### src/rtl/simmem_rdata_responder.sv
// Simulated-memory R-channel responder: queues AR requests and
// answers each with a capped burst of R beats in acceptance order.
package simmem_pkg;

  localparam int MaxRBurstLen = 4;

  typedef struct packed {
    logic [3:0]  id;
    logic [25:0] addr;
    logic [7:0]  burst_length;
    logic [2:0]  burst_size;
    logic [1:0]  burst_type;
    logic [3:0]  qos;
  } raddr_req_t;

  typedef struct packed {
    logic [3:0]  id;
    logic [15:0] data;
    logic [1:0]  response;
    logic        last;
  } rdata_fields_t;

  typedef union packed {
    rdata_fields_t all_fields;
  } rdata_t;

endpackage

module simmem_rdata_responder
  import simmem_pkg::*;
#(
  parameter int QueueDepth = 4,
  parameter int MaxBeats   = MaxRBurstLen
) (
  input  logic                           clk_i,
  input  logic                           rst_i,
  input  logic                           raddr_in_valid_i,
  output logic                           raddr_in_ready_o,
  input  logic [$bits(raddr_req_t)-1:0]  raddr_i,
  output logic                           rdata_out_valid_o,
  input  logic                           rdata_out_ready_i,
  output logic [$bits(rdata_t)-1:0]      rdata_o,
  output logic [$clog2(QueueDepth+2)-1:0] pending_cnt_o
);

  localparam int PtrW = $clog2(QueueDepth);
  localparam int CntW = $clog2(QueueDepth + 1);
  localparam int PcW  = $clog2(QueueDepth + 2);

  typedef enum logic {
    IDLE,
    BURST
  } state_e;

  state_e state_q, state_d;

  logic [$bits(raddr_req_t)-1:0] mem_q [QueueDepth];
  logic [PtrW-1:0] wptr_q, rptr_q;
  logic [CntW-1:0] cnt_q, cnt_d;

  logic [3:0]  id_q, id_d;
  logic [15:0] base_q, base_d;
  logic [8:0]  nb_q, nb_d;
  logic [8:0]  beat_q, beat_d;

  raddr_req_t head;
  logic [8:0] len9, head_nb;
  logic       full, empty, push, pop;
  logic       last, r_hs;
  rdata_t     beat;

  always_comb begin
    head  = raddr_req_t'(mem_q[rptr_q]);
    full  = (cnt_q == CntW'(QueueDepth));
    empty = (cnt_q == '0);
    push  = raddr_in_valid_i && !rst_i && !full;
    len9  = {1'b0, head.burst_length} + 9'd1;
    // lengths beyond the cap are truncated, not split
    head_nb = (len9 > 9'(MaxBeats)) ? 9'(MaxBeats) : len9;
    last  = (beat_q == nb_q - 9'd1);
    r_hs  = (state_q == BURST) && rdata_out_ready_i;
  end

  always_comb begin
    state_d = state_q;
    id_d    = id_q;
    base_d  = base_q;
    nb_d    = nb_q;
    beat_d  = beat_q;
    pop     = 1'b0;
    unique case (state_q)
      IDLE: begin
        if (!empty) begin
          pop     = 1'b1;
          state_d = BURST;
        end
      end
      BURST: begin
        if (r_hs) begin
          if (!last) begin
            beat_d = beat_q + 9'd1;
          end else if (!empty) begin
            pop = 1'b1;
          end else begin
            state_d = IDLE;
          end
        end
      end
      default: state_d = IDLE;
    endcase
    if (pop) begin
      id_d   = head.id;
      base_d = head.addr[15:0];
      nb_d   = head_nb;
      beat_d = '0;
    end
  end

  always_comb begin
    cnt_d = cnt_q;
    unique case ({push, pop})
      2'b10:   cnt_d = cnt_q + CntW'(1);
      2'b01:   cnt_d = cnt_q - CntW'(1);
      default: cnt_d = cnt_q;
    endcase
  end

  always_ff @(posedge clk_i) begin
    if (push) mem_q[wptr_q] <= raddr_i;
  end

  always_ff @(posedge clk_i) begin
    if (rst_i) begin
      state_q <= IDLE;
      wptr_q  <= '0;
      rptr_q  <= '0;
      cnt_q   <= '0;
      id_q    <= '0;
      base_q  <= '0;
      nb_q    <= 9'd1;
      beat_q  <= '0;
    end else begin
      state_q <= state_d;
      cnt_q   <= cnt_d;
      id_q    <= id_d;
      base_q  <= base_d;
      nb_q    <= nb_d;
      beat_q  <= beat_d;
      if (push) wptr_q <= wptr_q + PtrW'(1);
      if (pop)  rptr_q <= rptr_q + PtrW'(1);
    end
  end

  always_comb begin
    beat                     = '0;
    beat.all_fields.id       = id_q;
    beat.all_fields.data     = base_q + 16'(beat_q);
    beat.all_fields.response = 2'b00;
    beat.all_fields.last     = last;
  end

  assign raddr_in_ready_o  = !rst_i && !full;
  assign rdata_out_valid_o = !rst_i && (state_q == BURST);
  assign rdata_o = rdata_out_valid_o ? beat : '0;
  assign pending_cnt_o = rst_i ? '0 :
    PcW'(cnt_q) + PcW'(state_q == BURST);

endmodule

### config.mk
export PLATFORM = ihp-sg13g2
export DESIGN_NAME = simmem_rdata_responder
export DESIGN_NICKNAME = d
export VERILOG_FILES = /design/src/rtl/simmem_rdata_responder.sv
export SDC_FILE = /design/constraint.sdc
export NUM_CORES = 1
export LEC_CHECK = 0
export ABC_AREA = 0
export BUFFER_PORTS_ARGS = -buffer_cell sg13g2_buf_1
export CORE_MARGIN = 25
export CORE_UTILIZATION = 35
export DETAILED_ROUTE_END_ITERATION = 10
export PLACE_DENSITY = 0.53
export SETUP_SLACK_MARGIN = 0.15
export SLEW_MARGIN = 10
export SYNTH_ARGS = -nofsm -noshare
export SYNTH_HDL_FRONTEND = slang
export SYNTH_SLANG_ARGS = --single-unit
export TNS_END_PERCENT = 5
### constraint.sdc
create_clock -name clk_i -period 2.2 [get_ports clk_i]
set_clock_uncertainty 0.2 [all_clocks]
set_input_delay 0.22 -clock clk_i [delete_from_list [all_inputs] [get_ports clk_i]]
set_output_delay 0.22 -clock clk_i [all_outputs]
set_load 0.05 [all_outputs]
### ihp-sg13g2_excerpts/config.mk
# Some lines of ihp-sg13g2/config.mk
# A value set with ?= is a default, which the design's own settings replace.
export DONT_USE_CELLS += \
sg13g2_lgcp_1 \
sg13g2_sighold \
sg13g2_slgcp_1 \
sg13g2_dfrbp_2
export CORE_MARGIN ?= 17.5
export PLACE_DENSITY ?= 0.65
export MIN_ROUTING_LAYER    ?= Metal2
export MAX_ROUTING_LAYER    ?= Metal5
### ihp-sg13g2_excerpts/tech.lef
# Some lines of ihp-sg13g2/lef/sg13g2_tech.lef
LAYER Metal2
  TYPE ROUTING ;
  DIRECTION VERTICAL ;
  PITCH 0.48 ;
  WIDTH 0.20 ;
END Metal2
LAYER Metal3
  TYPE ROUTING ;
  DIRECTION HORIZONTAL ;
  PITCH 0.42 ;
  WIDTH 0.20 ;
END Metal3
LAYER Metal4
  TYPE ROUTING ;
  DIRECTION VERTICAL ;
  PITCH 0.48 ;
  WIDTH 0.20 ;
END Metal4
LAYER Metal5
  TYPE ROUTING ;
  DIRECTION HORIZONTAL ;
  PITCH 0.42 ;
  WIDTH 0.20 ;
END Metal5
# Some lines of ihp-sg13g2/lef/sg13g2_stdcell.lef
SITE CoreSite
  CLASS CORE ;
  SIZE 0.48 BY 3.78 ;
END CoreSite
### ihp-sg13g2_excerpts/setRC.tcl
# Some lines of ihp-sg13g2/setRC.tcl
# Resistance in kohm and capacitance in pF, per um of wire. Final timing uses extracted values instead.
set_layer_rc -layer Metal2 -resistance 2.53519E-03 -capacitance 1.69121E-04
set_layer_rc -layer Metal3 -resistance 1.54329E-03 -capacitance 1.82832E-04
set_layer_rc -layer Metal4 -resistance 6.31424E-04 -capacitance 1.66454E-04
set_layer_rc -layer Metal5 -resistance 6.84051E-04 -capacitance 8.57431E-05
set_wire_rc -signal -resistance 2.07259E-03 -capacitance 1.73072E-04
set_wire_rc -clock -resistance 2.48603E-03 -capacitance 1.44812E-04
### ihp-sg13g2_excerpts/cells.lib
/* Excerpt of the cell library that the flow read, with its values unchanged. Cells: for some kinds
   of gate, the type with the most total area after synthesis. It also covers part of the worst
   setup path after layout. Some of that path's arcs have their delay table, with only the index
   points near the path's slews and loads. Where several tables fit an arc's edges, the slowest sets
   its delay; tables that set no delay on this path are left out. Everything else is left out. */
/* ihp-sg13g2/lib/sg13g2_stdcell_typ_1p20V_25C.lib */
library (sg13g2_stdcell_typ_1p20V_25C) {
  delay_model : table_lookup;
  capacitive_load_unit (1,pf);
  leakage_power_unit : "1pW";
  time_unit : "1ns";
  voltage_unit : "1V";
  nom_temperature : 25;
  nom_voltage : 1.2;
  operating_conditions (sg13g2_stdcell_typ_1p20V_25C) {
    process : 1;
    temperature : 25;
    voltage : 1.2;
  }
  lu_table_template (TIMING_DELAY_7x7ds1) {
    variable_1 : input_net_transition;
    variable_2 : total_output_net_capacitance;
  }
  cell (sg13g2_a21oi_1) {
    area : 9.072;
    cell_leakage_power : 114.477;
    pin (Y) {
      direction : "output";
      function : "!((A1*A2)+B1)";
      max_capacitance : 0.3;
    }
    pin (A1) {
      direction : "input";
      capacitance : 0.00301392;
      rise_capacitance : 0.00298592;
      fall_capacitance : 0.00304192;
    }
    pin (A2) {
      direction : "input";
      capacitance : 0.00304949;
      rise_capacitance : 0.00309582;
      fall_capacitance : 0.00300316;
    }
    pin (B1) {
      direction : "input";
      capacitance : 0.00287829;
      rise_capacitance : 0.0029488;
      fall_capacitance : 0.00280779;
    }
  }
  cell (sg13g2_a221oi_1) {
    area : 14.5152;
    pin (Y) {
      direction : "output";
      function : "!((A1*A2)+(B1*B2)+C1)";
      max_capacitance : 0.3;
      timing () {
        related_pin : "B2";
        timing_sense : negative_unate;
        timing_type : combinational;
        when : "(A1 * !A2 * B1 * !C1)";
        cell_fall (TIMING_DELAY_7x7ds1) {
          index_1 ("0.0186, 0.0966");
          index_2 ("0.001, 0.0234, 0.039");
          values ( \
            "0.0498867, 0.144557, 0.208951", \
            "0.0800068, 0.18212, 0.247017" \
          );
        }
      }
    }
    pin (A1) {
      direction : "input";
      capacitance : 0.00296655;
      rise_capacitance : 0.00294125;
      fall_capacitance : 0.00299185;
    }
    pin (A2) {
      direction : "input";
      capacitance : 0.00300247;
      rise_capacitance : 0.00305076;
      fall_capacitance : 0.00295419;
    }
    pin (B1) {
      direction : "input";
      capacitance : 0.00292453;
      rise_capacitance : 0.00291621;
      fall_capacitance : 0.00293285;
    }
    pin (B2) {
      direction : "input";
      capacitance : 0.00302059;
      rise_capacitance : 0.00308525;
      fall_capacitance : 0.00295594;
    }
    pin (C1) {
      direction : "input";
      capacitance : 0.0028559;
      rise_capacitance : 0.00293337;
      fall_capacitance : 0.00277843;
    }
  }
  cell (sg13g2_buf_8) {
    area : 23.5872;
    pin (X) {
      direction : "output";
      function : "A";
      max_capacitance : 2.4;
      timing () {
        related_pin : "A";
        timing_sense : positive_unate;
        timing_type : combinational;
        cell_fall (TIMING_DELAY_7x7ds1) {
          index_1 ("0.0186, 0.0966");
          index_2 ("0.001, 0.1872, 0.312");
          values ( \
            "0.0630408, 0.128584, 0.164302", \
            "0.100198, 0.166951, 0.202729" \
          );
        }
      }
    }
    pin (A) {
      direction : "input";
      capacitance : 0.00856578;
      rise_capacitance : 0.00870885;
      fall_capacitance : 0.00842272;
    }
  }
  cell (sg13g2_dfrbpq_1) {
    area : 48.9888;
    cell_leakage_power : 510.516;
    pin (Q) {
      direction : "output";
      function : "IQ";
      max_capacitance : 0.3;
    }
    pin (CLK) {
      direction : "input";
      capacitance : 0.00276968;
      rise_capacitance : 0.00296935;
      fall_capacitance : 0.00253673;
    }
    pin (D) {
      direction : "input";
      capacitance : 0.00141962;
      rise_capacitance : 0.00140953;
      fall_capacitance : 0.00142972;
    }
    pin (RESET_B) {
      direction : "input";
      capacitance : 0.00508666;
      rise_capacitance : 0.00509659;
      fall_capacitance : 0.00507838;
    }
    ff (IQ,IQN) {
      clear : "RESET_B'";
      clocked_on : "CLK";
      next_state : "D";
    }
  }
  cell (sg13g2_dfrbpq_2) {
    area : 50.8032;
    pin (Q) {
      direction : "output";
      function : "IQ";
      max_capacitance : 0.6;
      timing () {
        related_pin : "CLK";
        timing_sense : non_unate;
        timing_type : rising_edge;
        cell_rise (TIMING_DELAY_7x7ds1) {
          index_1 ("0.0186, 0.0966");
          index_2 ("0.001, 0.0468");
          values ( \
            "0.167479, 0.239245", \
            "0.205028, 0.276785" \
          );
        }
      }
    }
    pin (CLK) {
      direction : "input";
      capacitance : 0.00277906;
      rise_capacitance : 0.00297907;
      fall_capacitance : 0.00254571;
    }
    pin (D) {
      direction : "input";
      capacitance : 0.00142328;
      rise_capacitance : 0.00141333;
      fall_capacitance : 0.00143324;
    }
    pin (RESET_B) {
      direction : "input";
      capacitance : 0.00513072;
      rise_capacitance : 0.00514108;
      fall_capacitance : 0.00512209;
    }
    ff (IQ,IQN) {
      clear : "RESET_B'";
      clocked_on : "CLK";
      next_state : "D";
    }
  }
  cell (sg13g2_mux2_1) {
    area : 18.144;
    cell_leakage_power : 246.339;
    pin (X) {
      direction : "output";
      function : "(!S*A0)+(S*A1)";
      max_capacitance : 0.3;
      timing () {
        related_pin : "S";
        timing_sense : negative_unate;
        timing_type : combinational;
        when : "(A0 * !A1)";
        cell_fall (TIMING_DELAY_7x7ds1) {
          index_1 ("0.0186, 0.0966");
          index_2 ("0.001, 0.0234, 0.039");
          values ( \
            "0.138607, 0.204684, 0.240811", \
            "0.171992, 0.237997, 0.274246" \
          );
        }
      }
    }
    pin (A0) {
      direction : "input";
      capacitance : 0.00278055;
      rise_capacitance : 0.00282301;
      fall_capacitance : 0.00273808;
    }
    pin (A1) {
      direction : "input";
      capacitance : 0.00288461;
      rise_capacitance : 0.0029269;
      fall_capacitance : 0.00284232;
    }
    pin (S) {
      direction : "input";
      capacitance : 0.00505031;
      rise_capacitance : 0.00509659;
      fall_capacitance : 0.00500403;
    }
  }
  cell (sg13g2_nand3_1) {
    area : 9.072;
    pin (Y) {
      direction : "output";
      function : "!(A*B*C)";
      max_capacitance : 0.3;
      timing () {
        related_pin : "B";
        timing_sense : negative_unate;
        timing_type : combinational;
        cell_fall (TIMING_DELAY_7x7ds1) {
          index_1 ("0.0186, 0.0966");
          index_2 ("0.001, 0.0234, 0.039");
          values ( \
            "0.0533148, 0.188643, 0.281644", \
            "0.0793009, 0.223065, 0.316535" \
          );
        }
      }
    }
    pin (A) {
      direction : "input";
      capacitance : 0.00287977;
      rise_capacitance : 0.00291574;
      fall_capacitance : 0.0028438;
    }
    pin (B) {
      direction : "input";
      capacitance : 0.00300949;
      rise_capacitance : 0.00311491;
      fall_capacitance : 0.00290407;
    }
    pin (C) {
      direction : "input";
      capacitance : 0.00297917;
      rise_capacitance : 0.00310025;
      fall_capacitance : 0.00285809;
    }
  }
  cell (sg13g2_nor2_1) {
    area : 7.2576;
    pin (Y) {
      direction : "output";
      function : "!(A+B)";
      max_capacitance : 0.3;
      timing () {
        related_pin : "B";
        timing_sense : negative_unate;
        timing_type : combinational;
        cell_rise (TIMING_DELAY_7x7ds1) {
          index_1 ("0.0186, 0.0966, 0.174");
          index_2 ("0.001, 0.0234");
          values ( \
            "0.0354437, 0.167884", \
            "0.0583183, 0.203188", \
            "0.0706742, 0.236449" \
          );
        }
      }
    }
    pin (A) {
      direction : "input";
      capacitance : 0.00304068;
      rise_capacitance : 0.00301218;
      fall_capacitance : 0.00306918;
    }
    pin (B) {
      direction : "input";
      capacitance : 0.00291906;
      rise_capacitance : 0.00299277;
      fall_capacitance : 0.00284534;
    }
  }
  cell (sg13g2_o21ai_1) {
    area : 9.072;
    pin (Y) {
      direction : "output";
      function : "!((A1+A2)*B1)";
      max_capacitance : 0.3;
      timing () {
        related_pin : "A1";
        timing_sense : negative_unate;
        timing_type : combinational;
        cell_fall (TIMING_DELAY_7x7ds1) {
          index_1 ("0.0186, 0.0966, 0.174, 0.3294");
          index_2 ("0.001, 0.0234");
          values ( \
            "0.0463427, 0.141384", \
            "0.0732122, 0.176555", \
            "0.089886, 0.206298", \
            "0.11147, 0.254549" \
          );
        }
      }
    }
    pin (A1) {
      direction : "input";
      capacitance : 0.00337155;
      rise_capacitance : 0.00346418;
      fall_capacitance : 0.00327892;
    }
    pin (A2) {
      direction : "input";
      capacitance : 0.0033406;
      rise_capacitance : 0.00352754;
      fall_capacitance : 0.00315366;
    }
    pin (B1) {
      direction : "input";
      capacitance : 0.00320963;
      rise_capacitance : 0.00329962;
      fall_capacitance : 0.00311964;
    }
  }
  cell (sg13g2_xnor2_1) {
    area : 14.5152;
    cell_leakage_power : 194.767;
    pin (Y) {
      direction : "output";
      function : "!(A^B)";
      max_capacitance : 0.3;
    }
    pin (A) {
      direction : "input";
      capacitance : 0.00562179;
      rise_capacitance : 0.00565498;
      fall_capacitance : 0.0055886;
    }
    pin (B) {
      direction : "input";
      capacitance : 0.00508831;
      rise_capacitance : 0.00510961;
      fall_capacitance : 0.00506701;
    }
  }
}
### The excerpt's cells in the synthesized netlist

Instances and area
* dfrbpq_1: count 154, area of all instances 7544.3 um^2
* mux2_1: count 114, area of all instances 2068.4 um^2
* xnor2_1: count 27, area of all instances 391.9 um^2
* a21oi_1: count 35, area of all instances 317.5 um^2
* nor2_1: count 42, area of all instances 304.8 um^2
* o21ai_1: count 16, area of all instances 145.2 um^2
* nand3_1: count 8, area of all instances 72.6 um^2
* buf_8: count 1, area of all instances 23.6 um^2
* a221oi_1: count 1, area of all instances 14.5 um^2
* types not in the excerpt (27): count 221, area of all instances 2770.5 um^2
* all cells: count 619, area of all instances 13653.2 um^2

### Slew, load and delay along the final worst setup path

Extracted parasitics: loads include the wires, and delays are computed at the effective capacitance, not at the whole load.

* path kind: register -> output
* launch clock arrival: 0.3721 ns

Arc by arc
* dfrbpq_2: arc CLK->Q, edge in and out rise->rise, wire delay to the input 0.0000 ns, input slew 0.0265 ns, output load 0.0212 pF, arc delay 0.2028 ns
* nand3_1: arc B->Y, edge in and out rise->fall, wire delay to the input 0.0002 ns, input slew 0.0550 ns, output load 0.0063 pF, arc delay 0.0984 ns
* a21oi_2: arc A1->Y, edge in and out fall->rise, wire delay to the input 0.0000 ns, input slew 0.0778 ns, output load 0.0082 pF, arc delay 0.0837 ns
* a221oi_1: arc B2->Y, edge in and out rise->fall, wire delay to the input 0.0001 ns, input slew 0.0619 ns, output load 0.0034 pF, arc delay 0.0774 ns
* buf_2: arc A->X, edge in and out fall->fall, wire delay to the input 0.0000 ns, input slew 0.0856 ns, output load 0.0190 pF, arc delay 0.1167 ns
* nor4_2: arc B->Y, edge in and out fall->rise, wire delay to the input 0.0002 ns, input slew 0.0424 ns, output load 0.0097 pF, arc delay 0.1663 ns
* nor3_2: arc B->Y, edge in and out rise->fall, wire delay to the input 0.0001 ns, input slew 0.1482 ns, output load 0.0084 pF, arc delay 0.0771 ns
* buf_2: arc A->X, edge in and out fall->fall, wire delay to the input 0.0001 ns, input slew 0.0484 ns, output load 0.0110 pF, arc delay 0.0883 ns
* nor3_2: arc C->Y, edge in and out fall->rise, wire delay to the input 0.0002 ns, input slew 0.0300 ns, output load 0.0158 pF, arc delay 0.1167 ns
* o21ai_1: arc A1->Y, edge in and out rise->fall, wire delay to the input 0.0002 ns, input slew 0.1324 ns, output load 0.0092 pF, arc delay 0.1212 ns
* nor2_1: arc B->Y, edge in and out fall->rise, wire delay to the input 0.0001 ns, input slew 0.0808 ns, output load 0.0055 pF, arc delay 0.0825 ns
* mux2_1: arc S->X, edge in and out rise->fall, wire delay to the input 0.0000 ns, input slew 0.0721 ns, output load 0.0089 pF, arc delay 0.1849 ns
* buf_8: arc A->X, edge in and out fall->fall, wire delay to the input 0.0001 ns, input slew 0.0508 ns, output load 0.0542 pF, arc delay 0.0968 ns

* arrival time: 1.8869 ns
* required time: 1.7800 ns
* setup slack: -0.1069 ns

==> run summary <==
WL final: 23870 um
Via Count: 5027
Initial antenna violation count: 0
CTS tree: done
Sequential-to-total area share from yosys stat: 55.26%
Post-layout min period: 2307 ps
Die area: 61260 sq um
Starting Density: 35.99%
Rel. slew slack: 82.50%
Antenna Violating Nets Remaining: 0
CP Launch Type: flip-flop
Clock power frac: 32.0%
Fin crit share: 104.9%
WS Path Type: reg -> out
Routed vias/inst: 5.382
Tap cells: 0
Commonest cells post-synth: dfrbpq_1, mux2_1, nor2_1
Port buffer count: 57
Total power: 9.781 mW
Power density cells: 553.1 nW/um^2
Slew Limit Fails: 0
Sink Count: 154
First-pass GRT wire length: 38060 um
R2R setup slack: 280 ps
TritonRoute pass-1 iters: 4
Failing checks: max-fanout violations, negative setup slack
Clock Path Buffers: 3
Peak supply drop: 7680 uV
Nets@finish: 981
Share of cells above drive strength 1: 11.67%
Synth-to-layout area growth: 29.51%
Pins over their fanout limit: 1
Dpl hpwl: 17760 um
Area share of the largest cell type after synthesis: 55.26%
Slowest-stage cell, CP: dfrbpq_2
CORE AREA: 37940 sq um
Number of global-route vias before repair: 5667
Row count: 51
Grt total ovfl: 0
Layout Utilization: 46.61%
Crit path capture type: output pin
Flop and latch count out of synthesis: 154
Hold Path Class: in -> reg
DRC: 0
Combinational share of power: 18.0%
RSZ-0062 raised after global routing: yes
Static Leakage: 1390 nW
Buf/Inv on CP: 3
CP arrival: 1890 ps
Outcome: finished, violations left
Crit path required time: 1780 ps
Die span in x: 247.5 um
Slowest stage delay, CP: 200 ps
Total CTS buffers: 49
Tightest Pin Transition: 438.7 ps
Final GP Congestion: 0.4994
Fmax: 0.4335 GHz
GR Util All Layers: 5.345%
Max Fanout on Critical Path: 3
Worst-Skew Late Latency: 370 ps
CTS root buf: buf_8
Initial DRC count: 172
# IOs: 79
Largest net degree at the start of global routing: 17
Final setup viols: 7
Final-report hold violation count: 0
Die Height: 247.5 um
Setup tns final: -533.6 ps
MaxCap Viol Count: 0
# fillers: 2181
Most used DFF post-synth: dfrbpq_1
Yosys cell types: 36
H-Tree Level Count: 5
Mapped Cells: 619
Count leader, synth: dfrbpq_1
P_sw: 1.992 mW
Area contributors post-synth: dfrbpq_1, mux2_1, mux4_1
Syn Area/Cell: 22.06 sq um
Worst setup margin: -106.9 ps
Post-synth top area cell: dfrbpq_1
Sw Ratio: 20.37%
Ys Warns: 1
Reg clk slew, reported paths: 30 ps
Design internal power: 7.787 mW
Cell family with most CP delay: simple AND/OR/NAND/NOR gates
Ant. Diodes: 0
Post-Syn Area: 13650 sq um
Sequential Power Share: 50.0%
Routed length per instance: 25.56 um
Cell Chain, Critical Path: nand3_1, a21oi_2, a221oi_1, buf_2, nor4_2, nor3_2, buf_2, nor3_2, o21ai_1, nor2_1, mux2_1, buf_8
power groups by stage:
stage	clock network [mW]	registers [mW]	logic (mW)
2_1_floorplan	0	4.79	1.28
3_3_place_gp	0	4.90	1.58
3_5_place_dp	0	4.93	1.59
4_1_cts	3.18	4.90	1.67
5_1_grt	3.33	4.95	1.93
6_report	3.13	4.89	1.76
per-stage QoR:
step | setup slack (ps) | std cells | cell area, sq um | hold slack, ps
finish | -106.9 | 934 | 17680 | 19.69
global route | -253.8 | 934 | 17680 | 13.49
CTS | -121.1 | 932 | 17470 | 4.258
detailed placement | 109.1 | 833 | 15260 | 90.24
global placement | 144.0 | 833 | 15260 | 84.71
floorplan | 145.9 | 773 | 14780 | 76.77
worst paths after layout:
| check | start | cells after the start | endpoint |
|---|---|---|---|
| max | beat_q[1] | 12 | rdata_o[18] |
| min | rst_i | 3 | id_q[3] |
| max reg2reg | beat_q[0] | 12 | base_q[7] |
| min reg2reg | id_q[3] | 2 | id_q[3] |
area by class of cell:
cell class / instances / area [sq um] / share of cell area, %
inverter: 12 / 67.13 / 0.3796
multi-input combinational: 402 / 5599 / 31.66
timing repair buffer: 155 / 1791 / 10.13
clock inverter: 6 / 32.66 / 0.1847
tie: 156 / 1132 / 6.403
sequential: 154 / 7557 / 42.74
clock buffer: 49 / 1504 / 8.506
sequential cells by signal, summed over array words and instances, names as in the netlist, named ones only:
signal / flops
rptr_q: 2
beat_q: 9
nb_q: 3
state_q: 1
base_q: 16
mem_q: 112
cnt_q: 3
id_q: 4
wptr_q: 2
cell families (layout without fill, tap and decap cells):
family          Yosys count  after routing  share of synthesized area (%)
compound gates           63             63                          4.517
xor+xnor                 38             38                          4.040
buf+inv                  61            222                          4.040
flops                   154            154                          55.26
mux                     136            136                          21.29
other cells               2            156                         0.1063
simple gates            165            165                          10.75
repair_timing:
action                     CTS  global route
setup endpoints to repair   15            54
resized for setup           22            26
pin swaps                   18            16
hold endpoints to repair   117             0
setup buffers               14             2
hold buffers                30             0
cloned                       0             0
cell usage in the layout (no fill, tap or decap), types with 8 or more instances in the layout:
cell type        n
and2_1          10
nor2_1          40
buf_2           12
tiehi          154
mux2_1         114
a21oi_1         32
dfrbpq_1       147
buf_8           47
mux4_1          22
buf_1           92
nand3_1          8
inv_1           17
xnor2_1         27
buf_16          19
nand2b_1        27
nand2_1         35
o21ai_1         16
xor2_1          11
dlygate4sd3_1   30
worst min-delay path: cells and delay by family:
family / cells / cell delay (ps)
buffers and inverters: 2 / 290
AOI/OAI and AO/OA: 1 / 40
metal layers:
metal | vias up | GRT usage (%) | share of wire (%) | wire [um]
Metal4 | 0 | 0 | 0.55 | 132
Metal5 | - | 0 | 0 | 0
Metal3 | 24 | 9.239 | 47 | 11270
Metal1 | 2779 | - | - | -
Metal2 | 2224 | 12.44 | 52 | 12470
Power figures use the tool's default switching activity.
